The PDK used here is ASAP7 with modified .lib files: the timing, capacitance and power values were changed, while the .lef, .gds and wire RC files are unchanged. All results below are for the modified .lib, and differ from what the original PDK gives.

### src/rtl/key_debounce.sv
`default_nettype none
// ============================================================================
// Module   : key_debounce
// Brief    : Two-flop synchroniser plus 4-state filter FSM that debounces an
//            active-low key into a clean level and a one-cycle change strobe.
//            Define KEY_LONG_PRESS_EN to add the long_flag long-press pulse.
// Revision : 1.0 - initial release
// ============================================================================
module key_debounce #(
    parameter int DEBOUNCE_CNT = 1_000_000
`ifdef KEY_LONG_PRESS_EN
    ,
    parameter int LONG_CNT     = 50_000_000
`endif
) (
    input  logic clk,
    input  logic rst_n,
    input  logic key_in,
    output logic key_value,
    output logic key_flag
`ifdef KEY_LONG_PRESS_EN
    ,
    output logic long_flag
`endif
);

    localparam int c_cnt_w = $clog2(DEBOUNCE_CNT);
    // The entry edge is the first stable sample, so DEBOUNCE_CNT samples are
    // complete when the counter reads DEBOUNCE_CNT-2.
    localparam logic [c_cnt_w-1:0] c_cnt_last = c_cnt_w'(DEBOUNCE_CNT - 2);

    typedef enum logic [1:0] {
        IDLE_UP     = 2'd0,
        FILTER_DOWN = 2'd1,
        HELD_DOWN   = 2'd2,
        FILTER_UP   = 2'd3
    } state_t;

    state_t               r_state;
    logic                 r_sync0;
    logic                 r_sync1;
    logic [c_cnt_w-1:0]   r_cnt;

    always_ff @(posedge clk or negedge rst_n) begin
        if (!rst_n) begin
            r_sync0   <= 1'b1;
            r_sync1   <= 1'b1;
            r_state   <= IDLE_UP;
            r_cnt     <= '0;
            key_value <= 1'b1;
            key_flag  <= 1'b0;
        end else begin
            r_sync0  <= key_in;
            r_sync1  <= r_sync0;
            key_flag <= 1'b0;
            case (r_state)
                IDLE_UP: begin
                    if (!r_sync1) begin
                        r_state <= FILTER_DOWN;
                        r_cnt   <= '0;
                    end
                end
                FILTER_DOWN: begin
                    if (r_sync1) begin
                        r_state <= IDLE_UP;
                        r_cnt   <= '0;
                    end else if (r_cnt == c_cnt_last) begin
                        r_state   <= HELD_DOWN;
                        r_cnt     <= '0;
                        key_value <= 1'b0;
                        key_flag  <= 1'b1;
                    end else begin
                        r_cnt <= r_cnt + 1'b1;
                    end
                end
                HELD_DOWN: begin
                    if (r_sync1) begin
                        r_state <= FILTER_UP;
                        r_cnt   <= '0;
                    end
                end
                FILTER_UP: begin
                    if (!r_sync1) begin
                        r_state <= HELD_DOWN;
                        r_cnt   <= '0;
                    end else if (r_cnt == c_cnt_last) begin
                        r_state   <= IDLE_UP;
                        r_cnt     <= '0;
                        key_value <= 1'b1;
                        key_flag  <= 1'b1;
                    end else begin
                        r_cnt <= r_cnt + 1'b1;
                    end
                end
                default: begin
                    r_state   <= IDLE_UP;
                    r_cnt     <= '0;
                    key_value <= 1'b1;
                    key_flag  <= 1'b0;
                end
            endcase
        end
    end

`ifdef KEY_LONG_PRESS_EN
    localparam int c_lcnt_w = $clog2(LONG_CNT);
    localparam logic [c_lcnt_w-1:0] c_lcnt_last = c_lcnt_w'(LONG_CNT - 1);

    logic [c_lcnt_w-1:0] r_lcnt;
    logic                r_long_done;

    // Press time keeps accumulating through release bounces (FILTER_UP) and
    // only restarts once the key is back in an unpressed state.
    always_ff @(posedge clk or negedge rst_n) begin
        if (!rst_n) begin
            r_lcnt      <= '0;
            r_long_done <= 1'b0;
            long_flag   <= 1'b0;
        end else begin
            long_flag <= 1'b0;
            if (r_state == HELD_DOWN || r_state == FILTER_UP) begin
                if (r_lcnt != c_lcnt_last) begin
                    r_lcnt <= r_lcnt + 1'b1;
                end else if (!r_long_done) begin
                    long_flag   <= 1'b1;
                    r_long_done <= 1'b1;
                end
            end else begin
                r_lcnt      <= '0;
                r_long_done <= 1'b0;
            end
        end
    end
`endif

endmodule
`default_nettype wire

### config.mk
export PLATFORM = asap7
export DESIGN_NAME = key_debounce
export DESIGN_NICKNAME = d
export VERILOG_FILES = /design/src/rtl/key_debounce.sv
export SDC_FILE = /design/constraint.sdc
export NUM_CORES = 1
export LEC_CHECK = 0
export BC_NLDM_LIB_FILES = /design/modified/asap7sc7p5t_AO_RVT_FF_nldm_211120.lib /design/modified/asap7sc7p5t_INVBUF_RVT_FF_nldm_220122.lib /design/modified/asap7sc7p5t_OA_RVT_FF_nldm_211120.lib /design/modified/asap7sc7p5t_SIMPLE_RVT_FF_nldm_211120.lib /design/modified/asap7sc7p5t_SEQ_RVT_FF_nldm_220123.lib
export CAP_MARGIN = 5
export CORE_MARGIN = 1
export CORE_UTILIZATION = 30
export CORNER = BC
export CTS_CLUSTER_DIAMETER = 15
export DETAILED_ROUTE_END_ITERATION = 12
export DONT_BUFFER_PORTS = 1
export SYNTH_ARGS = -nofsm -noshare
export SYNTH_HDL_FRONTEND = slang
export SYNTH_SLANG_ARGS = --single-unit
export TNS_END_PERCENT = 30
### constraint.sdc
# times in ps, capacitances in fF
create_clock -name clk -period 790 [get_ports clk]
set_input_delay 39.5 -clock clk [delete_from_list [all_inputs] [get_ports clk]]
set_output_delay 39.5 -clock clk [all_outputs]
set_load 1 [all_outputs]
### asap7_excerpts/config.mk
# Excerpt of asap7/config.mk
# A value set with ?= is a default, which the design's own settings replace.
export DONT_USE_CELLS          = *x1p*_ASAP7* *xp*_ASAP7*
export DONT_USE_CELLS          += SDF* ICG*
export PLACE_DENSITY ?= 0.60
export MIN_ROUTING_LAYER       ?= M2
export MIN_CLK_ROUTING_LAYER   ?= M4
export MAX_ROUTING_LAYER       ?= M7
### asap7_excerpts/tech.lef
# Excerpt of asap7/lef/asap7_tech_1x_201209.lef
LAYER M2
  TYPE ROUTING ;
  DIRECTION HORIZONTAL ;
  WIDTH 0.018 ;
  PITCH 0.045 0.036 ;
END M2
LAYER M3
  TYPE ROUTING ;
  DIRECTION VERTICAL ;
  PITCH 0.036 ;
  WIDTH 0.018 ;
END M3
LAYER M4
  TYPE ROUTING ;
  DIRECTION HORIZONTAL ;
  PITCH 0.048 ;
  WIDTH 0.024 ;
END M4
LAYER M5
  TYPE ROUTING ;
  DIRECTION VERTICAL ;
  PITCH 0.048 ;
  WIDTH 0.024 ;
END M5
LAYER M6
  TYPE ROUTING ;
  DIRECTION HORIZONTAL ;
  PITCH 0.064 ;
  WIDTH 0.032 ;
END M6
LAYER M7
  TYPE ROUTING ;
  DIRECTION VERTICAL ;
  PITCH 0.064 ;
  WIDTH 0.032 ;
  TYPE ROUTING ;
  DIRECTION VERTICAL ;
END M7
# Excerpt of asap7/lef/asap7sc7p5t_28_R_1x_220121a.lef
SITE asap7sc7p5t
  CLASS CORE ;
  SIZE 0.054 BY 0.270 ;
END asap7sc7p5t
### asap7_excerpts/setRC.tcl
# Excerpt of asap7/setRC.tcl
# kohm/um and fF/um, for estimates until the routed wires are extracted.
set_layer_rc -layer M2 -resistance 4.62311E-02 -capacitance 1.84542E-01
set_layer_rc -layer M3 -resistance 3.63251E-02 -capacitance 1.53955E-01
set_layer_rc -layer M4 -resistance 2.03083E-02 -capacitance 1.89434E-01
set_layer_rc -layer M5 -resistance 1.93005E-02 -capacitance 1.71593E-01
set_layer_rc -layer M6 -resistance 1.18619E-02 -capacitance 1.76146E-01
set_layer_rc -layer M7 -resistance 1.25311E-02 -capacitance 1.47030E-01
set_wire_rc -signal -resistance 3.23151E-02 -capacitance 1.73323E-01
set_wire_rc -clock -resistance 5.13971E-02 -capacitance 1.44549E-01
### asap7_excerpts/modified/cells.lib
/* modified .lib (not the original values) */
/* Excerpt of the modified library that the flow read. Cells: for some kinds of gate, the type with
   the most total area after synthesis (run 1). It also covers part of the worst setup path after
   synthesis (run 1). Delay tables are given for some arcs of that path, cut to the rows and columns
   near its slews and loads. Where several tables fit an arc's edges, the slowest sets its delay;
   tables that set no delay on this path are left out. The other tables are samples, cut to their
   first index points. Units and nominal conditions, the same in each file, are given once. Other
   cells, attributes and tables are omitted. */
/* /design/modified/asap7sc7p5t_AO_RVT_FF_nldm_211120.lib (modified) */
library (asap7sc7p5t_AO_RVT_FF_nldm_211120) {
  delay_model : table_lookup;
  capacitive_load_unit (1,ff);
  leakage_power_unit : "1pW";
  time_unit : "1ps";
  voltage_unit : "1V";
  nom_voltage : 0.77;
  lu_table_template (delay_template_7x7_x1) {
    variable_1 : input_net_transition;
    variable_2 : total_output_net_capacitance;
  }
  power_lut_template (power_template_7x7_x1) {
    variable_1 : input_transition_time;
    variable_2 : total_output_net_capacitance;
  }
  cell (AO21x1_ASAP7_75t_R) {
    area : 0.08748;
    leakage_power () {
      value : 59.871;
    }
    pin (Y) {
      direction : output;
      function : "(A1 * A2) + (B)";
      timing () {
        related_pin : "A1";
        timing_sense : positive_unate;
        timing_type : combinational;
        cell_rise (delay_template_7x7_x1) {
          index_1 ("5, 10");
          index_2 ("0.72, 1.44, 2.88");
          values ( \
            "13.7822, 16.3247, 20.8787", \
            "14.7635, 17.3102, 21.8581" \
          );
        }
      }
      internal_power () {
        related_pin : "B";
        when : "(!A1 * !A2)";
        rise_power (power_template_7x7_x1) {
          index_1 ("5, 10");
          index_2 ("0.72, 1.44");
          values ( \
            "0.155704, 0.163029", \
            "0.148228, 0.154255" \
          );
        }
      }
    }
    pin (A1) {
      direction : input;
      capacitance : 0.837011;
      rise_capacitance : 0.837011;
      fall_capacitance : 0.825656;
    }
    pin (A2) {
      direction : input;
      capacitance : 0.856134;
      rise_capacitance : 0.856134;
      fall_capacitance : 0.855901;
    }
    pin (B) {
      direction : input;
      capacitance : 0.856525;
      rise_capacitance : 0.846204;
      fall_capacitance : 0.856525;
    }
  }
}
/* /design/modified/asap7sc7p5t_INVBUF_RVT_FF_nldm_220122.lib (modified) */
library (asap7sc7p5t_INVBUF_RVT_FF_nldm_211120) {
  lu_table_template (delay_template_7x7_x1) {
    variable_1 : input_net_transition;
    variable_2 : total_output_net_capacitance;
  }
  power_lut_template (power_template_7x7_x1) {
    variable_1 : input_transition_time;
    variable_2 : total_output_net_capacitance;
  }
  cell (BUFx6f_ASAP7_75t_R) {
    area : 0.1458;
    leakage_power () {
      value : 203.525;
    }
    pin (Y) {
      direction : output;
      function : "A";
      timing () {
        related_pin : "A";
        timing_sense : positive_unate;
        timing_type : combinational;
        cell_rise (delay_template_7x7_x1) {
          index_1 ("5, 10");
          index_2 ("2.88, 5.76, 11.52");
          values ( \
            "15.0925, 17.3857, 21.3513", \
            "17.2195, 19.5012, 23.4324" \
          );
        }
      }
    }
    pin (A) {
      direction : input;
      capacitance : 1.63979;
      rise_capacitance : 1.63979;
      fall_capacitance : 1.63543;
    }
  }
  cell (INVx1_ASAP7_75t_R) {
    area : 0.04374;
    leakage_power () {
      value : 37.1825;
    }
    pin (Y) {
      direction : output;
      function : "!A";
      timing () {
        related_pin : "A";
        timing_sense : negative_unate;
        timing_type : combinational;
        cell_rise (delay_template_7x7_x1) {
          index_1 ("5, 10, 20");
          index_2 ("0.72, 1.44, 2.88");
          values ( \
            "4.37585, 6.03971, 9.29781", \
            "5.62111, 7.45655, 10.7", \
            "7.38339, 9.82141, 13.6632" \
          );
        }
      }
      internal_power () {
        related_pin : "A";
        rise_power (power_template_7x7_x1) {
          index_1 ("5, 10");
          index_2 ("0.72, 1.44, 2.88");
          values ( \
            "0.167042, 0.172038, 0.176137", \
            "0.160833, 0.163839, 0.166883" \
          );
        }
      }
    }
    pin (A) {
      direction : input;
      capacitance : 0.683716;
      rise_capacitance : 0.683678;
      fall_capacitance : 0.683716;
    }
  }
}
/* /design/modified/asap7sc7p5t_OA_RVT_FF_nldm_211120.lib (modified) */
library (asap7sc7p5t_OA_RVT_FF_nldm_211120) {
  lu_table_template (delay_template_7x7_x1) {
    variable_1 : input_net_transition;
    variable_2 : total_output_net_capacitance;
  }
  cell (OA21x2_ASAP7_75t_R) {
    area : 0.10206;
    leakage_power () {
      value : 139.704;
    }
    pin (Y) {
      direction : output;
      function : "(A1 * B) + (A2 * B)";
      timing () {
        related_pin : "B";
        timing_sense : positive_unate;
        timing_type : combinational;
        when : "(A1 * !A2)";
        cell_rise (delay_template_7x7_x1) {
          index_1 ("5, 10");
          index_2 ("1.44, 2.88");
          values ( \
            "14.7607, 17.0821", \
            "15.5962, 17.9161" \
          );
        }
      }
    }
    pin (A1) {
      direction : input;
      capacitance : 0.643091;
      rise_capacitance : 0.634525;
      fall_capacitance : 0.643091;
    }
    pin (A2) {
      direction : input;
      capacitance : 0.67443;
      rise_capacitance : 0.67443;
      fall_capacitance : 0.674358;
    }
    pin (B) {
      direction : input;
      capacitance : 0.661774;
      rise_capacitance : 0.661774;
      fall_capacitance : 0.654422;
    }
  }
}
/* /design/modified/asap7sc7p5t_SIMPLE_RVT_FF_nldm_211120.lib (modified) */
library (asap7sc7p5t_SIMPLE_RVT_FF_nldm_250407) {
  lu_table_template (delay_template_7x7) {
    variable_1 : input_net_transition;
    variable_2 : total_output_net_capacitance;
  }
  cell (AND2x2_ASAP7_75t_R) {
    area : 0.08748;
    cell_leakage_power : 106.926;
    leakage_power () {
      value : 106.926;
    }
    pin (Y) {
      direction : output;
      function : "(A * B)";
      timing () {
        related_pin : "A";
        timing_sense : positive_unate;
        timing_type : combinational;
        cell_rise (delay_template_7x7) {
          index_1 ("5, 10");
          index_2 ("1.44, 2.88");
          values ( \
            "20.3771, 23.8663", \
            "21.7372, 25.2231" \
          );
        }
      }
    }
    pin (A) {
      direction : input;
      capacitance : 0.695598;
      rise_capacitance : 0.695598;
      fall_capacitance : 0.68171;
    }
    pin (B) {
      direction : input;
      capacitance : 0.709724;
      rise_capacitance : 0.708651;
      fall_capacitance : 0.709724;
    }
  }
  cell (NAND2x1_ASAP7_75t_R) {
    area : 0.08748;
    cell_leakage_power : 72.2926;
    leakage_power () {
      value : 72.2926;
    }
    pin (Y) {
      direction : output;
      function : "(!A) + (!B)";
      timing () {
        related_pin : "A";
        timing_sense : negative_unate;
        timing_type : combinational;
        cell_rise (delay_template_7x7) {
          index_1 ("5, 10, 20");
          index_2 ("0.72, 1.44, 2.88");
          values ( \
            "10.3141, 12.9771, 18.1536", \
            "12.494, 15.1729, 20.3846", \
            "16.3514, 19.5389, 24.9561" \
          );
        }
      }
    }
    pin (A) {
      direction : input;
      capacitance : 1.52136;
      rise_capacitance : 1.52136;
      fall_capacitance : 1.47389;
    }
    pin (B) {
      direction : input;
      capacitance : 1.52358;
      rise_capacitance : 1.52131;
      fall_capacitance : 1.52358;
    }
  }
  cell (NOR2x1_ASAP7_75t_R) {
    area : 0.08748;
    cell_leakage_power : 58.7173;
    leakage_power () {
      value : 58.7173;
    }
    pin (Y) {
      direction : output;
      function : "(!A * !B)";
      timing () {
        related_pin : "A";
        timing_sense : negative_unate;
        timing_type : combinational;
        cell_rise (delay_template_7x7) {
          index_1 ("5, 10");
          index_2 ("0.72, 1.44, 2.88");
          values ( \
            "10.5026, 13.4267, 19.1458", \
            "12.3891, 15.4065, 21.1542" \
          );
        }
      }
    }
    pin (A) {
      direction : input;
      capacitance : 1.5579;
      rise_capacitance : 1.50543;
      fall_capacitance : 1.5579;
    }
    pin (B) {
      direction : input;
      capacitance : 1.57899;
      rise_capacitance : 1.57899;
      fall_capacitance : 1.57619;
    }
  }
  cell (OR3x1_ASAP7_75t_R) {
    area : 0.08748;
    cell_leakage_power : 47.3244;
    leakage_power () {
      value : 47.3244;
    }
    pin (Y) {
      direction : output;
      function : "(A) + (B) + (C)";
    }
    pin (A) {
      direction : input;
      capacitance : 0.974006;
      rise_capacitance : 0.974006;
      fall_capacitance : 0.972176;
    }
    pin (B) {
      direction : input;
      capacitance : 0.913649;
      rise_capacitance : 0.896175;
      fall_capacitance : 0.913649;
    }
    pin (C) {
      direction : input;
      capacitance : 0.962939;
      rise_capacitance : 0.943413;
      fall_capacitance : 0.962939;
    }
  }
  cell (OR4x2_ASAP7_75t_R) {
    area : 0.11664;
    pin (Y) {
      direction : output;
      function : "(A) + (B) + (C) + (D)";
      timing () {
        related_pin : "B";
        timing_sense : positive_unate;
        timing_type : combinational;
        cell_fall (delay_template_7x7) {
          index_1 ("20, 40");
          index_2 ("1.44, 2.88, 5.76");
          values ( \
            "34.92, 38.3863, 43.9459", \
            "39.6197, 43.0992, 48.6446" \
          );
        }
      }
    }
    pin (A) {
      direction : input;
      capacitance : 0.97886;
      rise_capacitance : 0.97886;
      fall_capacitance : 0.977149;
    }
    pin (B) {
      direction : input;
      capacitance : 0.914815;
      rise_capacitance : 0.897387;
      fall_capacitance : 0.914815;
    }
    pin (C) {
      direction : input;
      capacitance : 0.911408;
      rise_capacitance : 0.893236;
      fall_capacitance : 0.911408;
    }
    pin (D) {
      direction : input;
      capacitance : 0.938275;
      rise_capacitance : 0.917859;
      fall_capacitance : 0.938275;
    }
  }
  cell (OR5x1_ASAP7_75t_R) {
    area : 0.11664;
    pin (Y) {
      direction : output;
      function : "(A) + (B) + (C) + (D) + (E)";
      timing () {
        related_pin : "E";
        timing_sense : positive_unate;
        timing_type : combinational;
        cell_fall (delay_template_7x7) {
          index_1 ("20, 40");
          index_2 ("0.72, 1.44, 2.88");
          values ( \
            "35.8262, 39.1861, 44.6507", \
            "38.3466, 41.7221, 47.1924" \
          );
        }
      }
    }
    pin (A) {
      direction : input;
      capacitance : 0.845337;
      rise_capacitance : 0.845337;
      fall_capacitance : 0.8425;
    }
    pin (B) {
      direction : input;
      capacitance : 0.778492;
      rise_capacitance : 0.761515;
      fall_capacitance : 0.778492;
    }
    pin (C) {
      direction : input;
      capacitance : 0.775506;
      rise_capacitance : 0.757705;
      fall_capacitance : 0.775506;
    }
    pin (D) {
      direction : input;
      capacitance : 0.776111;
      rise_capacitance : 0.756927;
      fall_capacitance : 0.776111;
    }
    pin (E) {
      direction : input;
      capacitance : 0.836857;
      rise_capacitance : 0.816451;
      fall_capacitance : 0.836857;
    }
  }
  cell (OR5x2_ASAP7_75t_R) {
    area : 0.13122;
    pin (Y) {
      direction : output;
      function : "(A) + (B) + (C) + (D) + (E)";
      timing () {
        related_pin : "C";
        timing_sense : positive_unate;
        timing_type : combinational;
        cell_fall (delay_template_7x7) {
          index_1 ("40, 80");
          index_2 ("1.44, 2.88, 5.76, 11.52");
          values ( \
            "45.8349, 49.62, 55.6855, 65.4873", \
            "51.9323, 55.8298, 62.0286, 72.0159" \
          );
        }
      }
    }
    pin (A) {
      direction : input;
      capacitance : 0.845222;
      rise_capacitance : 0.845222;
      fall_capacitance : 0.842985;
    }
    pin (B) {
      direction : input;
      capacitance : 0.778589;
      rise_capacitance : 0.761652;
      fall_capacitance : 0.778589;
    }
    pin (C) {
      direction : input;
      capacitance : 0.775625;
      rise_capacitance : 0.757659;
      fall_capacitance : 0.775625;
    }
    pin (D) {
      direction : input;
      capacitance : 0.775441;
      rise_capacitance : 0.756358;
      fall_capacitance : 0.775441;
    }
    pin (E) {
      direction : input;
      capacitance : 0.83798;
      rise_capacitance : 0.817801;
      fall_capacitance : 0.83798;
    }
  }
  cell (TIEHIx1_ASAP7_75t_R) {
    area : 0.04374;
    cell_leakage_power : 0.717822;
    leakage_power () {
      value : 0.717822;
    }
    pin (H) {
      direction : output;
      function : "1";
    }
  }
  cell (XOR2x2_ASAP7_75t_R) {
    area : 0.16038;
    cell_leakage_power : 176.646;
    leakage_power () {
      value : 176.646;
    }
    pin (Y) {
      direction : output;
      function : "(A * !B) + (!A * B)";
      timing () {
        related_pin : "B";
        timing_sense : non_unate;
        timing_type : combinational;
        cell_rise (delay_template_7x7) {
          index_1 ("10, 20");
          index_2 ("1.44, 2.88");
          values ( \
            "20.3137, 22.4142", \
            "22.6818, 24.7806" \
          );
        }
      }
    }
    pin (A) {
      direction : input;
      capacitance : 1.18503;
      rise_capacitance : 1.09328;
      fall_capacitance : 1.18503;
    }
    pin (B) {
      direction : input;
      capacitance : 1.28727;
      rise_capacitance : 1.28727;
      fall_capacitance : 1.27949;
    }
  }
}
/* /design/modified/asap7sc7p5t_SEQ_RVT_FF_nldm_220123.lib (modified) */
library (asap7sc7p5t_SEQ_RVT_FF_nldm_220123) {
  lu_table_template (delay_template_7x7) {
    variable_1 : input_net_transition;
    variable_2 : total_output_net_capacitance;
  }
  power_lut_template (passive_power_template_7x1) {
    variable_1 : input_transition_time;
  }
  cell (DFFASRHQNx1_ASAP7_75t_R) {
    area : 0.37908;
    leakage_power () {
      value : 150.63;
    }
    pin (QN) {
      direction : output;
      function : "IQN";
      timing () {
        related_pin : "CLK";
        timing_sense : non_unate;
        timing_type : rising_edge;
        cell_fall (delay_template_7x7) {
          index_1 ("5, 10, 20");
          index_2 ("2.88, 5.76");
          values ( \
            "65.9268, 79.5098", \
            "68.0952, 81.6741", \
            "72.0497, 85.6293" \
          );
        }
      }
    }
    pin (CLK) {
      direction : input;
      capacitance : 0.533341;
      rise_capacitance : 0.533341;
      fall_capacitance : 0.533135;
      internal_power () {
        when : "(!D * !RESETN * !SETN * !QN)";
        rise_power (passive_power_template_7x1) {
          index_1 ("5, 10");
          values ( \
            "0.52182, 0.51427" \
          );
        }
      }
    }
    pin (D) {
      direction : input;
      capacitance : 0.660835;
      rise_capacitance : 0.660835;
      fall_capacitance : 0.657742;
    }
    pin (RESETN) {
      direction : input;
      capacitance : 0.851084;
      rise_capacitance : 0.851084;
      fall_capacitance : 0.848321;
    }
    pin (SETN) {
      direction : input;
      capacitance : 1.23433;
      rise_capacitance : 1.23184;
      fall_capacitance : 1.23433;
    }
    ff (IQN,IQNN) {
      clear : "!SETN";
      clocked_on : "CLK";
      next_state : "!D";
      preset : "!RESETN";
    }
  }
}
The following results are with the modified .lib, not the original.
### After elaboration in Yosys (flattened, before gate mapping)

Index checks and enable logic that the tools add are counted.

| storage, ports and cells | value |
|---|---|
| bits in registers | 26 |
| bits in latches | 0 |
| bits in writable memories | 0 |
| bits in read-only memories | 0 |
| bits of input ports | 3 |
| output and inout port bits | 2 |
| logic and storage cells | 46 |
| memories | 0 |

| operators by class | value |
|---|---|
| add/subtract/negate cells | 1 |
| multiply operators | 0 |
| div/mod/pow operators | 0 |
| $lt $le $gt $ge | 0 |
| equality and inequality tests | 12 |
| shift-type cells | 0 |
| multiplexer cells | 22 |
| bitwise logic cells | 0 |
| reductions and logical operators | 5 |

Operators with widths:

| cell | count |
|---|---|
| 20-bit two-way mux | 5 |
| 20-bit case mux with 4 select lines | 1 |
| 20-bit by 1-bit adder with 20-bit output, second input constant | 1 |
| 20-bit == test, second input constant | 1 |
| 2-bit two-way mux | 6 |
| 2-bit inequality test, second input constant | 6 |
| 2-bit case mux with 4 select lines | 1 |
| 1-bit two-way mux | 7 |
| 3-bit inequality test, second input constant | 2 |
| 5-bit AND reduction | 1 |
| 2-bit == test, second input constant | 2 |
| 1-bit case mux with 2 select lines | 2 |
| 4-bit AND reduction | 1 |
| 2-bit by 1-bit == test with 1-bit output, second input constant | 1 |
| 2-bit zero test | 1 |
| 2-bit AND reduction | 1 |
| 2-bit nonzero test | 1 |

### Longest topological paths before layout

Gate-level depths: netlist (run 1).

| depth | value |
|---|---|
| depth after elaboration | 4 |
| mapped depth | 7 |
| mapped depth without buffers | 5 |

### Least setup slack after synthesis (run 1)

No wires, ideal clock.

| timing path | value |
|---|---|
| path kind | reg2reg |
| start point | register r_cnt[3] |
| end point | register r_cnt[18] |
| setup time | 20.7 ps |
| data arrival time | 252.7 ps |
| data required time | 769.3 ps |
| slack | 516.7 ps |
| cell stages (with the launch flop) | 6 |
| path buffers | 0 |
| clock period less this slack | 273.3 ps |
| cells stage by stage | DFFASRHQNx1 OR5x2 OR4x2 OR5x1 XOR2x2 OA21x2 |

| between the ends | value |
|---|---|
| word-level cells in the longest chain between the ends | 4 |
| elaborated cells between the ends (all ways) | 6 |
| those cells by class | add/sub: 1; eq/ne: 1; mux: 4 |

Ends and longest elaborated chain:

| item | line | text |
|---|---|---|
| start, declared | 42 | `logic [c_cnt_w-1:0] r_cnt;` |
| start signal, assigned | 73 | `r_cnt <= r_cnt + 1'b1;` |
| start signal, assigned | 92 | `r_cnt <= r_cnt + 1'b1;` |
| 20-bit by 1-bit adder with 20-bit output or 20-bit == test (tied branches) | -- |  |
| 20-bit two-way mux (*) | 67, 86 |  |
| 20-bit two-way mux (on tied branches) | 83, 64 |  |
| 20-bit case mux with 4 select lines (*) | 56 | `case (r_state)` |

Mark *: on every way between the ends. The rest lies on a longest branch, timed or not.
A chain may end at the register's enable or synchronous reset.

### Worst setup path in the final report (run 1)

| timing path | value |
|---|---|
| start point | register r_cnt[11] |
| end point | register r_cnt[7] |

| between the ends | value |
|---|---|
| word-level cells in the longest chain between the ends | 4 |
| elaborated cells between the ends (all ways) | 5 |
| those cells by class | eq/ne: 1; mux: 4 |

Ends and longest elaborated chain:

| item | line |
|---|---|
| 20-bit == test (*) | 67, 86 |
| 20-bit two-way mux (*) | 67, 86 |
| 20-bit two-way mux (on tied branches) | 83, 64 |
| 20-bit case mux with 4 select lines (*) | 56 |

Marked as above.

### Cells and area after synthesis (run 1), for the excerpt's cell types

Instances and area:

| library cell | count | area of all instances (sq um) |
|---|---|---|
| DFFASRHQNx1 | 26 | 9.856 |
| AO21x1 | 24 | 2.100 |
| INVx1 | 24 | 1.050 |
| OR3x1 | 9 | 0.787 |
| OA21x2 | 6 | 0.612 |
| BUFx6f | 4 | 0.583 |
| NAND2x1 | 6 | 0.525 |
| XOR2x2 | 3 | 0.481 |
| AND2x2 | 5 | 0.437 |
| NOR2x1 | 5 | 0.437 |
| OR5x1 | 3 | 0.350 |
| OR5x2 | 1 | 0.131 |
| OR4x2 | 1 | 0.117 |
| TIEHIx1 | 1 | 0.044 |
| types not in the excerpt (17) | 36 | 3.835 |
| all cells | 154 | 21.345 |

### Cell delays on the worst setup path before layout (run 1)

No wires, ideal clock.

| launch | value |
|---|---|
| path kind | reg2reg |
| clock arrival at the launching flip-flop | 0.0 ps |

Arc by arc:

| library cell | timing arc | edge in and out | input transition (ps) | load capacitance (fF) | arc delay (ps) |
|---|---|---|---|---|---|
| DFFASRHQNx1 | CLK to QN | rise to fall | 0.0 | 5.47 | 76.0 |
| OR5x2 | C to Y | fall to fall | 55.1 | 5.21 | 56.9 |
| OR4x2 | B to Y | fall to fall | 26.1 | 5.19 | 44.3 |
| OR5x1 | E to Y | fall to fall | 23.3 | 1.73 | 40.7 |
| XOR2x2 | B to Y | fall to rise | 18.5 | 0.66 | 21.2 |
| OA21x2 | B to Y | rise to rise | 5.7 | 0.66 | 13.6 |

| at the end point | value |
|---|---|
| data arrival time | 252.7 ps |
| data required time | 769.3 ps |
| slack | 516.7 ps |

The following results are with the modified .lib, not the original.
==> metrics.log, run 1 <==
[metrics] run status: finished, final reports clean
[metrics] worst-path fanout max: 32
[metrics] Sum Neg Setup Slack: 0 ps
[metrics] worst hold margin: 7.09 ps
[metrics] IR drop worst, VDD: 1040 µV
[metrics] cell taking the most area after synthesis: DFFASRHQNx1_ASAP7_75t_R
[metrics] Finished Layout Cells: 240
[metrics] setup repair after global routing missed its margin: false
[metrics] maximum clock rate: 3.31 GHz
[metrics] remaining antenna violation count after routing: 0
[metrics] Iter 0 DRT Violations: 36
[metrics] arrival time of data at the critical path endpoint: 337 ps
[metrics] series of cell instances along the critical path: NAND2x1 > OR5x1 > OA31x2 > AND5x1 > AO221x1
[metrics] die height: 10.4 µm
[metrics] Async S/R FF share, synth: 100%
[metrics] library cell used as clock root buffer: BUFx2_ASAP7_75t_R
[metrics] time the worst path needs with I/O delays and setup: 302 ps
[metrics] tightest slew margin relative to the limit: 61.9%
[metrics] Skew-Pair Late Insertion Delay: 53 ps
[metrics] Nets: 184
[metrics] Final Instance Area: 24.0 µm²
[metrics] crit share post-route: 38.3%
[metrics] count of antenna diodes in the layout: 0
[metrics] top layer reached by signal wires: M5
[metrics] most numerous cell in the Yosys netlist: DFFASRHQNx1_ASAP7_75t_R
[metrics] Leak Pwr: 9.17 nW
[metrics] Layout Utilization: 35.4%
[metrics] layout cell share with drive strength beyond 1: 19.4%
[metrics] Synth warnings: 1
[metrics] most used standard cells in the synthesized netlist: DFFASRHQNx1_ASAP7_75t_R (26), AO21x1_ASAP7_75t_R (24), INVx1_ASAP7_75t_R (24), OR3x1_ASAP7_75t_R (9)
[metrics] Detailed Route WL: 327 µm
[metrics] total M3 wirelength after detailed routing: 162 µm
[metrics] Crit path largest cell delay: 102 ps
[metrics] startpoint-to-endpoint class of the critical path: reg2reg
[metrics] pin count of the biggest net entering global routing: 33
[metrics] worst-case setup margin in the final layout: 488 ps
[metrics] sum of overflow across all layers after global routing: 0
[metrics] power density relative to cell area: 3470 nW/µm²
[metrics] width of the chip: 10.4 µm
[metrics] cell area after placement: 23.3 µm²
[metrics] DP Worst Slack: 503 ps
[metrics] total number of clock tree sinks: 26
[metrics] final routed DRC violation total: 0
[metrics] Worst setup EP type: flip-flop
[metrics] post-CTS clock slew at the launch and capture registers of the worst setup and hold paths: 45 ps
[metrics] final HPWL from detailed placement: 232 µm
[metrics] largest buffer count on any clock path: 2
[metrics] routed wirelength normalized by instance count: 1.36 µm
[metrics] predominant post-synthesis flop cell: DFFASRHQNx1_ASAP7_75t_R
[metrics] number of cells on the worst reg-to-reg path: 5
[metrics] worst-path cell with the longest stage delay: DFFASRHQNx1_ASAP7_75t_R
[metrics] Vias per Instance: 5.95
[metrics] gp weighted congestion: 0.498
[metrics] Startpoint Class: flip-flop
[metrics] total die area: 109 µm²
[metrics] Worst Clk Skew: 4.92 ps
[metrics] worst flop-to-flop path endpoint: r_cnt[7]
[metrics] via count of the routed design: 1427
[metrics] global-route wire length before repair: 556 µm
[metrics] number of global-route vias before repair: 1264
[metrics] max-capacitance violation count: 0
[metrics] share of synthesized area occupied by flip-flops and latches: 46.2%
[metrics] library cells used by synthesis: 31
[metrics] share of Yosys cell area claimed by the top area cell type: 46.2%
[metrics] signed area change from the synthesized netlist to the final layout: 12.5%
[metrics] starting density of the core: 31.5%
[metrics] boundary pin count: 5
[metrics] standard cell core area: 67.8 µm²
[metrics] routed length on M4: 15 µm
[metrics] Cell Rows: 30
[metrics] worst r2r src: r_cnt[11]
[metrics] required time reported for the critical path endpoint: 825 ps
[metrics] setup slack of the worst register-to-register path: 488 ps
[metrics] Syn Area/Cell: 0.139 µm²
[metrics] area of the mapped netlist: 21.3 µm²
[metrics] placed cell count: 231
[metrics] total global-route track usage: 3.83%
[metrics] Final Slew Violations: 0
[metrics] total power consumption of the routed design: 0.0832 mW
[metrics] synthesized instance count: 154
[metrics] total of endpoints with negative setup slack in the final report: 0
[metrics] largest cells by area after synthesis: DFFASRHQNx1_ASAP7_75t_R (46%), AO21x1_ASAP7_75t_R (9.8%), INVx1_ASAP7_75t_R (4.9%)
[metrics] CTS tree: built
[metrics] CTS H-tree depth: 1
[metrics] pin slew with the least headroom to its limit: 122 ps
[metrics] drt first pass iters: 3
[metrics] Hold Path Class: in2async
[metrics] TritonCTS buffer count: 3
[metrics] WL M2: 142 µm
[metrics] quantity of I/O buffers inserted on ports: 0
[metrics] number of endpoints with negative hold slack in the final report: 0
[metrics] Post-CTS Setup Inserts: 0
[metrics] FF+latch count, synth: 26
## worst max-delay path: cells and delay by family (launching register included)
kind | cells | cell delay [ps]
AOI/OAI and AO/OA | 2 | 75
and+or+nand+nor | 3 | 101
DFF | 1 | 102
## layer usage
| layer | up-vias | GRT usage (%) |
|---|---|---|
| M4 | 7 | 0.776 |
| M6 | 0 | 0 |
| M5 | 0 | 1.23 |
| M1 | 557 | - |
| M3 | 43 | 7.30 |
| M7 | - | 0 |
| M2 | 820 | 9.38 |
## cell type report
| type | count | area [µm²] |
|---|---|---|
| tie cells | 26 | 1.14 |
| well taps | 60 | 1.75 |
| fillers | 346 | 43.8 |
| repair buffers | 5 | 0.365 |
| clock buffers | 4 | 0.394 |
| flip-flops and latches | 26 | 9.86 |
| multi-input cells | 95 | 9.46 |
| inverters | 24 | 1.05 |
## repair_timing
action                                 CTS  global route
endpoints found under the hold margin   27             0
hold buffers                             5             0
gates resized for setup                  0             0
## worst max-delay path by stage
stage / from / to
after CTS: r_cnt[11] / r_cnt[7]
after detailed placement: r_cnt[11] / r_cnt[7]
after global placement: r_cnt[11] / r_cnt[7]
after global routing: r_cnt[15] / r_cnt[7]
after floorplan: r_cnt[3] / r_cnt[18]
final: r_cnt[11] / r_cnt[7]
## flip-flops by register name, indices dropped and copies added, names as in the netlist
| name | count |
|---|---|
| key_flag | 1 |
| key_value | 1 |
| r_sync0 | 1 |
| r_state | 2 |
| r_cnt | 20 |
| r_sync1 | 1 |
## report_power, final
group          switching (mW)  total [mW]  internal [mW]
Combinational         0.00573     0.00875        0.00302
Sequential           0.000724      0.0461         0.0454
Clock                  0.0156      0.0284         0.0127
## cell usage in the layout (no fill, tap or decap), drive strengths merged, types with 2 or more instances in the layout
cell,Yosys,layout
OA211,2,2
AND4,3,3
TIEHI,1,26
OR4,7,7
AND2,5,5
OAI21,2,2
OR5,4,4
AND5,3,3
DFFASRHQN,26,26
OR2,5,5
INV,24,24
OA21,6,6
AO21,25,25
XOR2,3,3
NOR2,5,5
AND3,5,5
BUF,8,9
OR3,10,10
NAND2,6,6
## logic make-up after synthesis
group	after synthesis	share of synthesized area (%)
and+or+nand+nor	53	23.8
AOI/OAI and AO/OA	39	18.2
buffers and inverters	32	9.29
DFF	26	46.2
xor gates and xnor gates	3	2.25
other	1	0.205
No activity file was read; power rests on OpenSTA's default activity.
==> inputs of run 2 (changes only) <==
- ABC_AREA: not set -> 1
- clock period: 790 -> 310 ps (I/O delays scaled with it)
The following results are with the modified .lib, not the original.
==> run 2 against run 1 <==
Effect of this change: flip-flop and latch count stayed put; global-route usage is 0.52 points higher; clock skew is 0.27 ps lower; setup slack worse by 450 ps; count of clock-buffer cells in the layout stayed put; synthesized cell count is 14% higher; cell count is 15% higher; fmax is 9.1% higher; combinational power grew to 19 times the previous value; clock power grew to 2.6 times the previous value; critical path type unchanged.
==> metrics.log, run 2 <==
[metrics] most used standard cells in the synthesized netlist: DFFASRHQNx1_ASAP7_75t_R (26), INVx1_ASAP7_75t_R (21), OAI21x1_ASAP7_75t_R (17), OR2x2_ASAP7_75t_R (17), NAND2x1_ASAP7_75t_R (15) (was DFFASRHQNx1_ASAP7_75t_R (26), AO21x1_ASAP7_75t_R (24), INVx1_ASAP7_75t_R (24), OR3x1_ASAP7_75t_R (9))
[metrics] global-route wire length before repair: 693 µm (was 556 µm)
[metrics] number of gates on the worst path with buffers counted: 8 (was 5)
[metrics] pin slew with the least headroom to its limit: 107 ps (was 122 ps)
[metrics] setup slack of the worst register-to-register path: 33 ps (was 488 ps)
[metrics] top flop regs: r_cnt x20, r_state x2 (unchanged)
[metrics] worst-path fanout max: 16 (was 32)
[metrics] predominant post-synthesis flop cell: DFFASRHQNx1_ASAP7_75t_R (unchanged)
[metrics] area of the mapped netlist: 25.6 µm² (was 21.3 µm²)
[metrics] Final Instance Area: 28.8 µm² (was 24.0 µm²)
[metrics] TritonCTS buffer count: 3 (unchanged)
[metrics] sum of overflow across all layers after global routing: 0 (unchanged)
[metrics] final HPWL from detailed placement: 306 µm (was 232 µm)
[metrics] series of cell instances along the critical path: XNOR2x2 > NOR2x2 > INVx3 > NAND2x1 > OR2x2 > XOR2x2 > OAI21x1 > INVx1 (was NAND2x1 > OR5x1 > OA31x2 > AND5x1 > AO221x1)
[metrics] number of global-route vias before repair: 1405 (was 1264)
[metrics] gp weighted congestion: 0.517 (was 0.498)
[metrics] CTS-repair resized insts: 0 (unchanged)
[metrics] total of endpoints with negative setup slack in the final report: 0 (unchanged)
[metrics] CTS H-tree depth: 1 (unchanged)
[metrics] Buffers & Inverters on Critical Path: 2 (was 0)
[metrics] die height: 11.2 µm (was 10.4 µm)
[metrics] starting density of the core: 31.3% (was 31.5%)
[metrics] flip-flop count of the largest register after layout: 20 (unchanged)
[metrics] arrival time of data at the critical path endpoint: 319 ps (was 337 ps)
[metrics] Skew-Pair Late Insertion Delay: 54 ps (was 53 ps)
[metrics] largest buffer count on any clock path: 2 (unchanged)
[metrics] FF+latch count, synth: 26 (unchanged)
[metrics] Top reg by flops: r_cnt (unchanged)
[metrics] width of the chip: 11.2 µm (was 10.4 µm)
[metrics] IR drop worst, VDD: 3070 µV (was 1040 µV)
[metrics] power share of the clock group: 18.2% (was 34.1%)
[metrics] Leak Pwr: 13.0 nW (was 9.17 nW)
[metrics] final routed DRC violation total: 0 (unchanged)
[metrics] share of synthesized area occupied by flip-flops and latches: 38.5% (was 46.2%)
[metrics] tightest slew margin relative to the limit: 66.6% (was 61.9%)
[metrics] placed cell count: 261 (was 231)
[metrics] CTS tree: built (unchanged)
[metrics] Iter 0 DRT Violations: 30 (was 36)
[metrics] routed wirelength normalized by instance count: 1.52 µm (was 1.36 µm)
[metrics] Hold Path Class: in2async (unchanged)
[metrics] max-capacitance violation count: 0 (unchanged)
[metrics] most numerous cell in the Yosys netlist: DFFASRHQNx1_ASAP7_75t_R (unchanged)
[metrics] Switching Share: 42.6% (was 26.5%)
[metrics] boundary pin count: 5 (unchanged)
[metrics] count of antenna diodes in the layout: 0 (unchanged)
[metrics] worst-path cell with the longest stage delay: DFFASRHQNx1_ASAP7_75t_R (unchanged)
[metrics] largest cells by area after synthesis: DFFASRHQNx1_ASAP7_75t_R (39%), OAI21x1_ASAP7_75t_R (7.8%), OAI22x1_ASAP7_75t_R (6.8%) (was DFFASRHQNx1_ASAP7_75t_R (46%), AO21x1_ASAP7_75t_R (9.8%), INVx1_ASAP7_75t_R (4.9%))
[metrics] required time reported for the critical path endpoint: 352 ps (was 825 ps)
[metrics] cell taking the most area after synthesis: DFFASRHQNx1_ASAP7_75t_R (unchanged)
[metrics] Vias per Instance: 5.82 (was 5.95)
[metrics] signed area change from the synthesized netlist to the final layout: 12.6% (was 12.5%)
[metrics] Seq. cell area: 9.86 µm² (unchanged)
[metrics] crit share post-route: 89.4% (was 38.3%)
[metrics] drt first pass iters: 2 (was 3)
[metrics] Nets: 214 (was 184)
[metrics] Startpoint Class: flip-flop (unchanged)
[metrics] most used cells in the layout excluding fill and tap cells: DFFASRHQNx1_ASAP7_75t_R (26), TIEHIx1_ASAP7_75t_R (26), INVx1_ASAP7_75t_R (21) (was DFFASRHQNx1_ASAP7_75t_R (26), TIEHIx1_ASAP7_75t_R (26), INVx1_ASAP7_75t_R (24), AO21x1_ASAP7_75t_R (24), OR3x1_ASAP7_75t_R (9))
[metrics] share of Yosys cell area claimed by the top area cell type: 38.5% (was 46.2%)
[metrics] standard cell core area: 81.8 µm² (was 67.8 µm²)
[metrics] Gate power share: 39.8% (was 10.5%)
[metrics] power density relative to cell area: 14200 nW/µm² (was 3470 nW/µm²)
[metrics] Synth warnings: 1 (unchanged)
[metrics] remaining antenna violation count after routing: 0 (unchanged)
[metrics] number of inserted filler cells in the final layout: 397 (was 346)
[metrics] via count of the routed design: 1605 (was 1427)
[metrics] Worst Clk Skew: 4.65 ps (was 4.92 ps)
[metrics] Detailed Route WL: 420 µm (was 327 µm)
[metrics] total global-route track usage: 4.35% (was 3.83%)
[metrics] post-CTS clock slew at the launch and capture registers of the worst setup and hold paths: 47 ps (was 45 ps)
[metrics] Finished Layout Cells: 276 (was 240)
[metrics] Syn Area/Cell: 0.146 µm² (was 0.139 µm²)
[metrics] Crit path largest cell delay: 82 ps (was 102 ps)
[metrics] power dissipated by switching net loads: 0.175 mW (was 0.0221 mW)
[metrics] library cell used as clock root buffer: BUFx2_ASAP7_75t_R (unchanged)
[metrics] total number of clock tree sinks: 26 (unchanged)
[metrics] number of cells on the worst reg-to-reg path: 8 (was 5)
[metrics] Sum Neg Setup Slack: 0 ps (unchanged)
[metrics] Final Slew Violations: 0 (unchanged)
[metrics] library cells used by synthesis: 26 (was 31)
[metrics] total die area: 126 µm² (was 109 µm²)
[metrics] cell area after placement: 27.6 µm² (was 23.3 µm²)
[metrics] layout cell share with drive strength beyond 1: 36.2% (was 19.4%)
[metrics] synthesized instance count: 175 (was 154)
[metrics] Cell Rows: 33 (was 30)
[metrics] part of the total power dissipated in sequential elements: 42.0% (was 55.4%)
[metrics] Worst setup EP type: flip-flop (unchanged)
[metrics] quantity of I/O buffers inserted on ports: 0 (unchanged)
[metrics] time the worst path needs with I/O delays and setup: 277 ps (was 302 ps)
[metrics] maximum clock rate: 3.61 GHz (was 3.31 GHz)
[metrics] internal power consumption: 0.235 mW (was 0.0611 mW)
[metrics] run status: finished, final reports clean (unchanged)
[metrics] startpoint-to-endpoint class of the critical path: reg2reg (unchanged)
[metrics] multi-input combinational cell area: 13.2 µm² (was 9.46 µm²)
[metrics] Async S/R FF share, synth: 100% (unchanged)
[metrics] total power consumption of the routed design: 0.410 mW (was 0.0832 mW)
[metrics] number of endpoints with negative hold slack in the final report: 0 (unchanged)
[metrics] pin count of the biggest net entering global routing: 24 (was 33)
[metrics] cell class contributing the biggest share of worst-path delay: flip-flops (unchanged)
[metrics] setup repair after global routing missed its margin: false (unchanged)
run 2: layer usage:
metal	part of all wire, %	track usage [%]	up-vias	wire (µm)
M1	-	-	621	-
M2	46	11.0	924	192
M3	47	8.19	54	199
M4	5.0	0.872	6	21
M5	1.7	1.24	0	7
M6	0	0	0	0
M7	0	0	-	0
run 2: layout make-up:
class,count,share of cell area (%)
clock buffers,4,1.37
inverters,24,3.85
multi-input cells,115,45.9
flip-flops and latches,26,34.2
well taps,66,6.68
tie cells,26,3.95
repair buffers,15,4.00
run 2: repair_timing:
item                      CTS  global route
hold buffers               10             1
setup buffers               0             0
hold endpoints to repair   27             1
run 2: logic make-up (layout without fill, tap and decap cells):
logic type	after synthesis	in the layout	synth area share (%)
xor+xnor	15	15	9.41
flops	26	26	38.5
compound gates	34	34	17.0
simple gates	66	66	25.3
other cells	1	26	0.171
buf+inv	33	43	9.58
run 2: stage by stage:
stage / worst slack, ps / utilization, % / hold WS (ps)
final: 32.8 / 35.2 / 16.6
after global routing: 31.7 / 35.2 / 15.7
after detailed placement: 46.0 / 33.7 / -7.76
after global placement: 47.2 / 33.7 / -7.79
after floorplan: 64.8 / - / -20.9
after CTS: 38.4 / 35.1 / 1.47
run 2: final timing paths:
path	start	to
max reg2reg	r_state[1]	r_cnt[13]
min in group clk	key_in	r_sync0
min reg2reg	r_sync0	r_sync1
max in group asynchronous	rst_n	r_cnt[7]
min	rst_n	key_value
max	r_state[1]	r_cnt[13]
run 2: power by group through the flow:
stage	sequential, mW	clock (mW)	combinational (mW)
final	0.172	0.0744	0.163
after global placement	0.176	0	0.158
after detailed placement	0.176	0	0.158
after floorplan	0.170	0	0.172
after global routing	0.173	0.0791	0.171
after CTS	0.172	0.0751	0.164
run 2: tightest hold or removal path, stage by stage:
cell and delay [ps]:
BUFx2_ASAP7_75t_R 14, BUFx2_ASAP7_75t_R 16, BUFx2_ASAP7_75t_R 17, BUFx2_ASAP7_75t_R 18
BUFx2_ASAP7_75t_R 24
==> inputs of run 3 (changes only) <==
- PLACE_DENSITY_LB_ADDON: not set -> 0.15
- clock period: 310 -> 280 ps (I/O delays scaled with it)
The following results are with the modified .lib, not the original.
==> run 3 against run 2 <==
Effect of this change: die area did not move; largest power group is now combinational logic; clock power rose by 12%; sequential share of layout area decreased by 1.2 points; highest routed layer unchanged; non-clock buffer count rose by 11; hold slack lost 3.3 ps; cell count rose by 4.0%; register-to-register slack got worse by 14 ps; global-route usage is 0.37 points higher; combinational power rose by 27%; routed wire length grew 10%.
==> metrics.log, run 3 (synthesis gave the netlist of run 2 again) <==
[metrics] run status: finished, final reports clean (unchanged)
[metrics] Layout Utilization: 36.5% (was 35.2%)
[metrics] worst-path cell with the longest stage delay: DFFASRHQNx1_ASAP7_75t_R (unchanged)
[metrics] Sum Neg Setup Slack: 0 ps (unchanged)
[metrics] required time reported for the critical path endpoint: 316 ps (was 352 ps)
[metrics] flip-flop count of the largest register after layout: 20 (unchanged)
[metrics] cell class contributing the biggest share of worst-path delay: flip-flops (unchanged)
[metrics] largest buffer count on any clock path: 2 (unchanged)
[metrics] Vias per Instance: 5.57 (was 5.82)
[metrics] worst-case setup margin in the final layout: 18.6 ps (was 32.8 ps)
[metrics] number of inserted filler cells in the final layout: 424 (was 397)
[metrics] setup repair after global routing missed its margin: false (unchanged)
[metrics] final routed DRC violation total: 0 (unchanged)
[metrics] boundary pin count: 5 (unchanged)
[metrics] count of antenna diodes in the layout: 0 (unchanged)
[metrics] Nets: 225 (was 214)
[metrics] Buffers & Inverters on Critical Path: 1 (was 2)
[metrics] standard cell core area: 81.8 µm² (unchanged)
[metrics] total of endpoints with negative setup slack in the final report: 0 (unchanged)
[metrics] total power consumption of the routed design: 0.475 mW (was 0.410 mW)
[metrics] startpoint-to-endpoint class of the critical path: reg2reg (unchanged)
[metrics] library cell used as clock root buffer: BUFx2_ASAP7_75t_R (unchanged)
[metrics] quantity of I/O buffers inserted on ports: 0 (unchanged)
[metrics] signed area change from the synthesized netlist to the final layout: 16.6% (was 12.6%)
[metrics] placed cell count: 272 (was 261)
[metrics] total die area: 126 µm² (unchanged)
[metrics] crit share post-route: 93.4% (was 89.4%)
[metrics] Crit path largest cell delay: 95 ps (was 82 ps)
[metrics] Final Slew Violations: 0 (unchanged)
[metrics] Finished Layout Cells: 287 (was 276)
[metrics] power density relative to cell area: 15900 nW/µm² (was 14200 nW/µm²)
[metrics] Startpoint Class: flip-flop (unchanged)
[metrics] via count of the routed design: 1599 (was 1605)
[metrics] gp weighted congestion: 0.511 (was 0.517)
[metrics] top flop regs: r_cnt x20, r_state x2 (unchanged)
[metrics] width of the chip: 11.2 µm (unchanged)
[metrics] IR drop worst, VDD: 4470 µV (was 3070 µV)
[metrics] maximum clock rate: 3.83 GHz (was 3.61 GHz)
[metrics] pin count of the biggest net entering global routing: 24 (unchanged)
[metrics] global-route wire length before repair: 741 µm (was 693 µm)
[metrics] worst hold margin: 13.2 ps (was 16.6 ps)
[metrics] max-capacitance violation count: 0 (unchanged)
[metrics] total number of clock tree sinks: 26 (unchanged)
[metrics] number of global-route vias before repair: 1489 (was 1405)
[metrics] Worst setup EP type: flip-flop (unchanged)
[metrics] CTS tree: built (unchanged)
[metrics] pin slew with the least headroom to its limit: 109 ps (was 107 ps)
[metrics] post-CTS clock slew at the launch and capture registers of the worst setup and hold paths: 48 ps (was 47 ps)
[metrics] arrival time of data at the critical path endpoint: 298 ps (was 319 ps)
[metrics] Skew-Pair Late Insertion Delay: 55 ps (was 54 ps)
[metrics] tightest slew margin relative to the limit: 65.9% (was 66.6%)
[metrics] Iter 0 DRT Violations: 49 (was 30)
[metrics] cell type with the highest occurrence count on the critical path: OAI21x1_ASAP7_75t_R
[metrics] Final Instance Area: 29.8 µm² (was 28.8 µm²)
[metrics] worst-path fanout max: 5 (was 16)
[metrics] CTS-repair resized insts: 0 (unchanged)
[metrics] time the worst path needs with I/O delays and setup: 261 ps (was 277 ps)
[metrics] Top reg by flops: r_cnt (unchanged)
[metrics] series of cell instances along the critical path: BUFx3 > OR3x2 > OR4x1 > OAI21x1 > NAND2x1 > OAI21x1 (was XNOR2x2 > NOR2x2 > INVx3 > NAND2x1 > OR2x2 > XOR2x2 > OAI21x1 > INVx1)
[metrics] starting density of the core: 31.3% (unchanged)
[metrics] Seq. cell area: 9.86 µm² (unchanged)
[metrics] Leak Pwr: 14.3 nW (was 13.0 nW)
[metrics] Worst Clk Skew: 5.23 ps (was 4.65 ps)
[metrics] most used cells in the layout excluding fill and tap cells: DFFASRHQNx1_ASAP7_75t_R (26), TIEHIx1_ASAP7_75t_R (26), INVx1_ASAP7_75t_R (21) (unchanged)
[metrics] CTS H-tree depth: 1 (unchanged)
[metrics] number of endpoints with negative hold slack in the final report: 0 (unchanged)
[metrics] multi-input combinational cell area: 13.2 µm² (unchanged)
[metrics] total global-route track usage: 4.72% (was 4.35%)
[metrics] die height: 11.2 µm (unchanged)
[metrics] Hold Path Class: in2async (unchanged)
[metrics] TritonCTS buffer count: 3 (unchanged)
[metrics] Cell Rows: 33 (unchanged)
[metrics] remaining antenna violation count after routing: 0 (unchanged)
[metrics] routed wirelength normalized by instance count: 1.62 µm (was 1.52 µm)
[metrics] sum of overflow across all layers after global routing: 0 (unchanged)
[metrics] drt first pass iters: 2 (unchanged)
[metrics] Detailed Route WL: 464 µm (was 420 µm)
[metrics] cell area after placement: 28.6 µm² (was 27.6 µm²)
[metrics] final HPWL from detailed placement: 341 µm (was 306 µm)
[metrics] layout cell share with drive strength beyond 1: 39.4% (was 36.2%)
[metrics] DP Worst Slack: 28.6 ps (was 46.0 ps)
-- run 3: cell count changes in the layout (fill, tap and decap cells not counted) --
cell,delta
BUFx6f_ASAP7_75t_R,+1
BUFx3_ASAP7_75t_R,+10
-- run 3: area by class of cell --
class	instances	area share, %
Clock buffer	4	1.32
Tie cell	26	3.81
Tap cell	66	6.45
Inverter	24	3.72
Timing Repair Buffer	26	7.29
Multi-Input combinational cell	115	44.4
Sequential cell	26	33.1
-- run 3: path summary, 6_finish.rpt --
kind                               start   endpoint  cells after the start  slack, ps
max in group asynchronous          rst_n  r_cnt[14]                      5        217
worst min register to register   r_sync0    r_sync1                      1         42
worst max-delay path            r_cnt[2]  r_cnt[17]                      6         19
worst min-delay path               rst_n  key_value                      5         13
min in group clk                  key_in    r_sync0                      5         18
worst max register to register  r_cnt[2]  r_cnt[17]                      6         19
-- run 3: routing by layer --
metal	vias to the layer above	wire length [µm]	share of wire (%)	GRT usage, %
M1	643	-	-	-
M2	919	217	47	11.6
M3	31	226	49	9.41
M4	6	15	3.2	1.23
M5	0	4	0.86	0.737
M6	0	0	0	0
M7	-	0	0	0
-- run 3: timing repair --
action	in CTS	in global routing
hold buffers	11	0
endpoints found under the hold margin	27	0
setup buffers	0	0
-- run 3: power by group --
part / internal, mW / total [mW] / switching, mW
Combinational: 0.0750 / 0.207 / 0.132
Sequential: 0.166 / 0.185 / 0.0192
Clock: 0.0360 / 0.0832 / 0.0472
Total: 0.277 / 0.475 / 0.199
-- run 3: worst reg2reg max path: stages (launching register included) --
cell and delay, ps:
DFFASRHQNx1_ASAP7_75t_R 95, BUFx3_ASAP7_75t_R 39, OR3x2_ASAP7_75t_R 37, OR4x1_ASAP7_75t_R 39
OAI21x1_ASAP7_75t_R 13, NAND2x1_ASAP7_75t_R 11, OAI21x1_ASAP7_75t_R 9
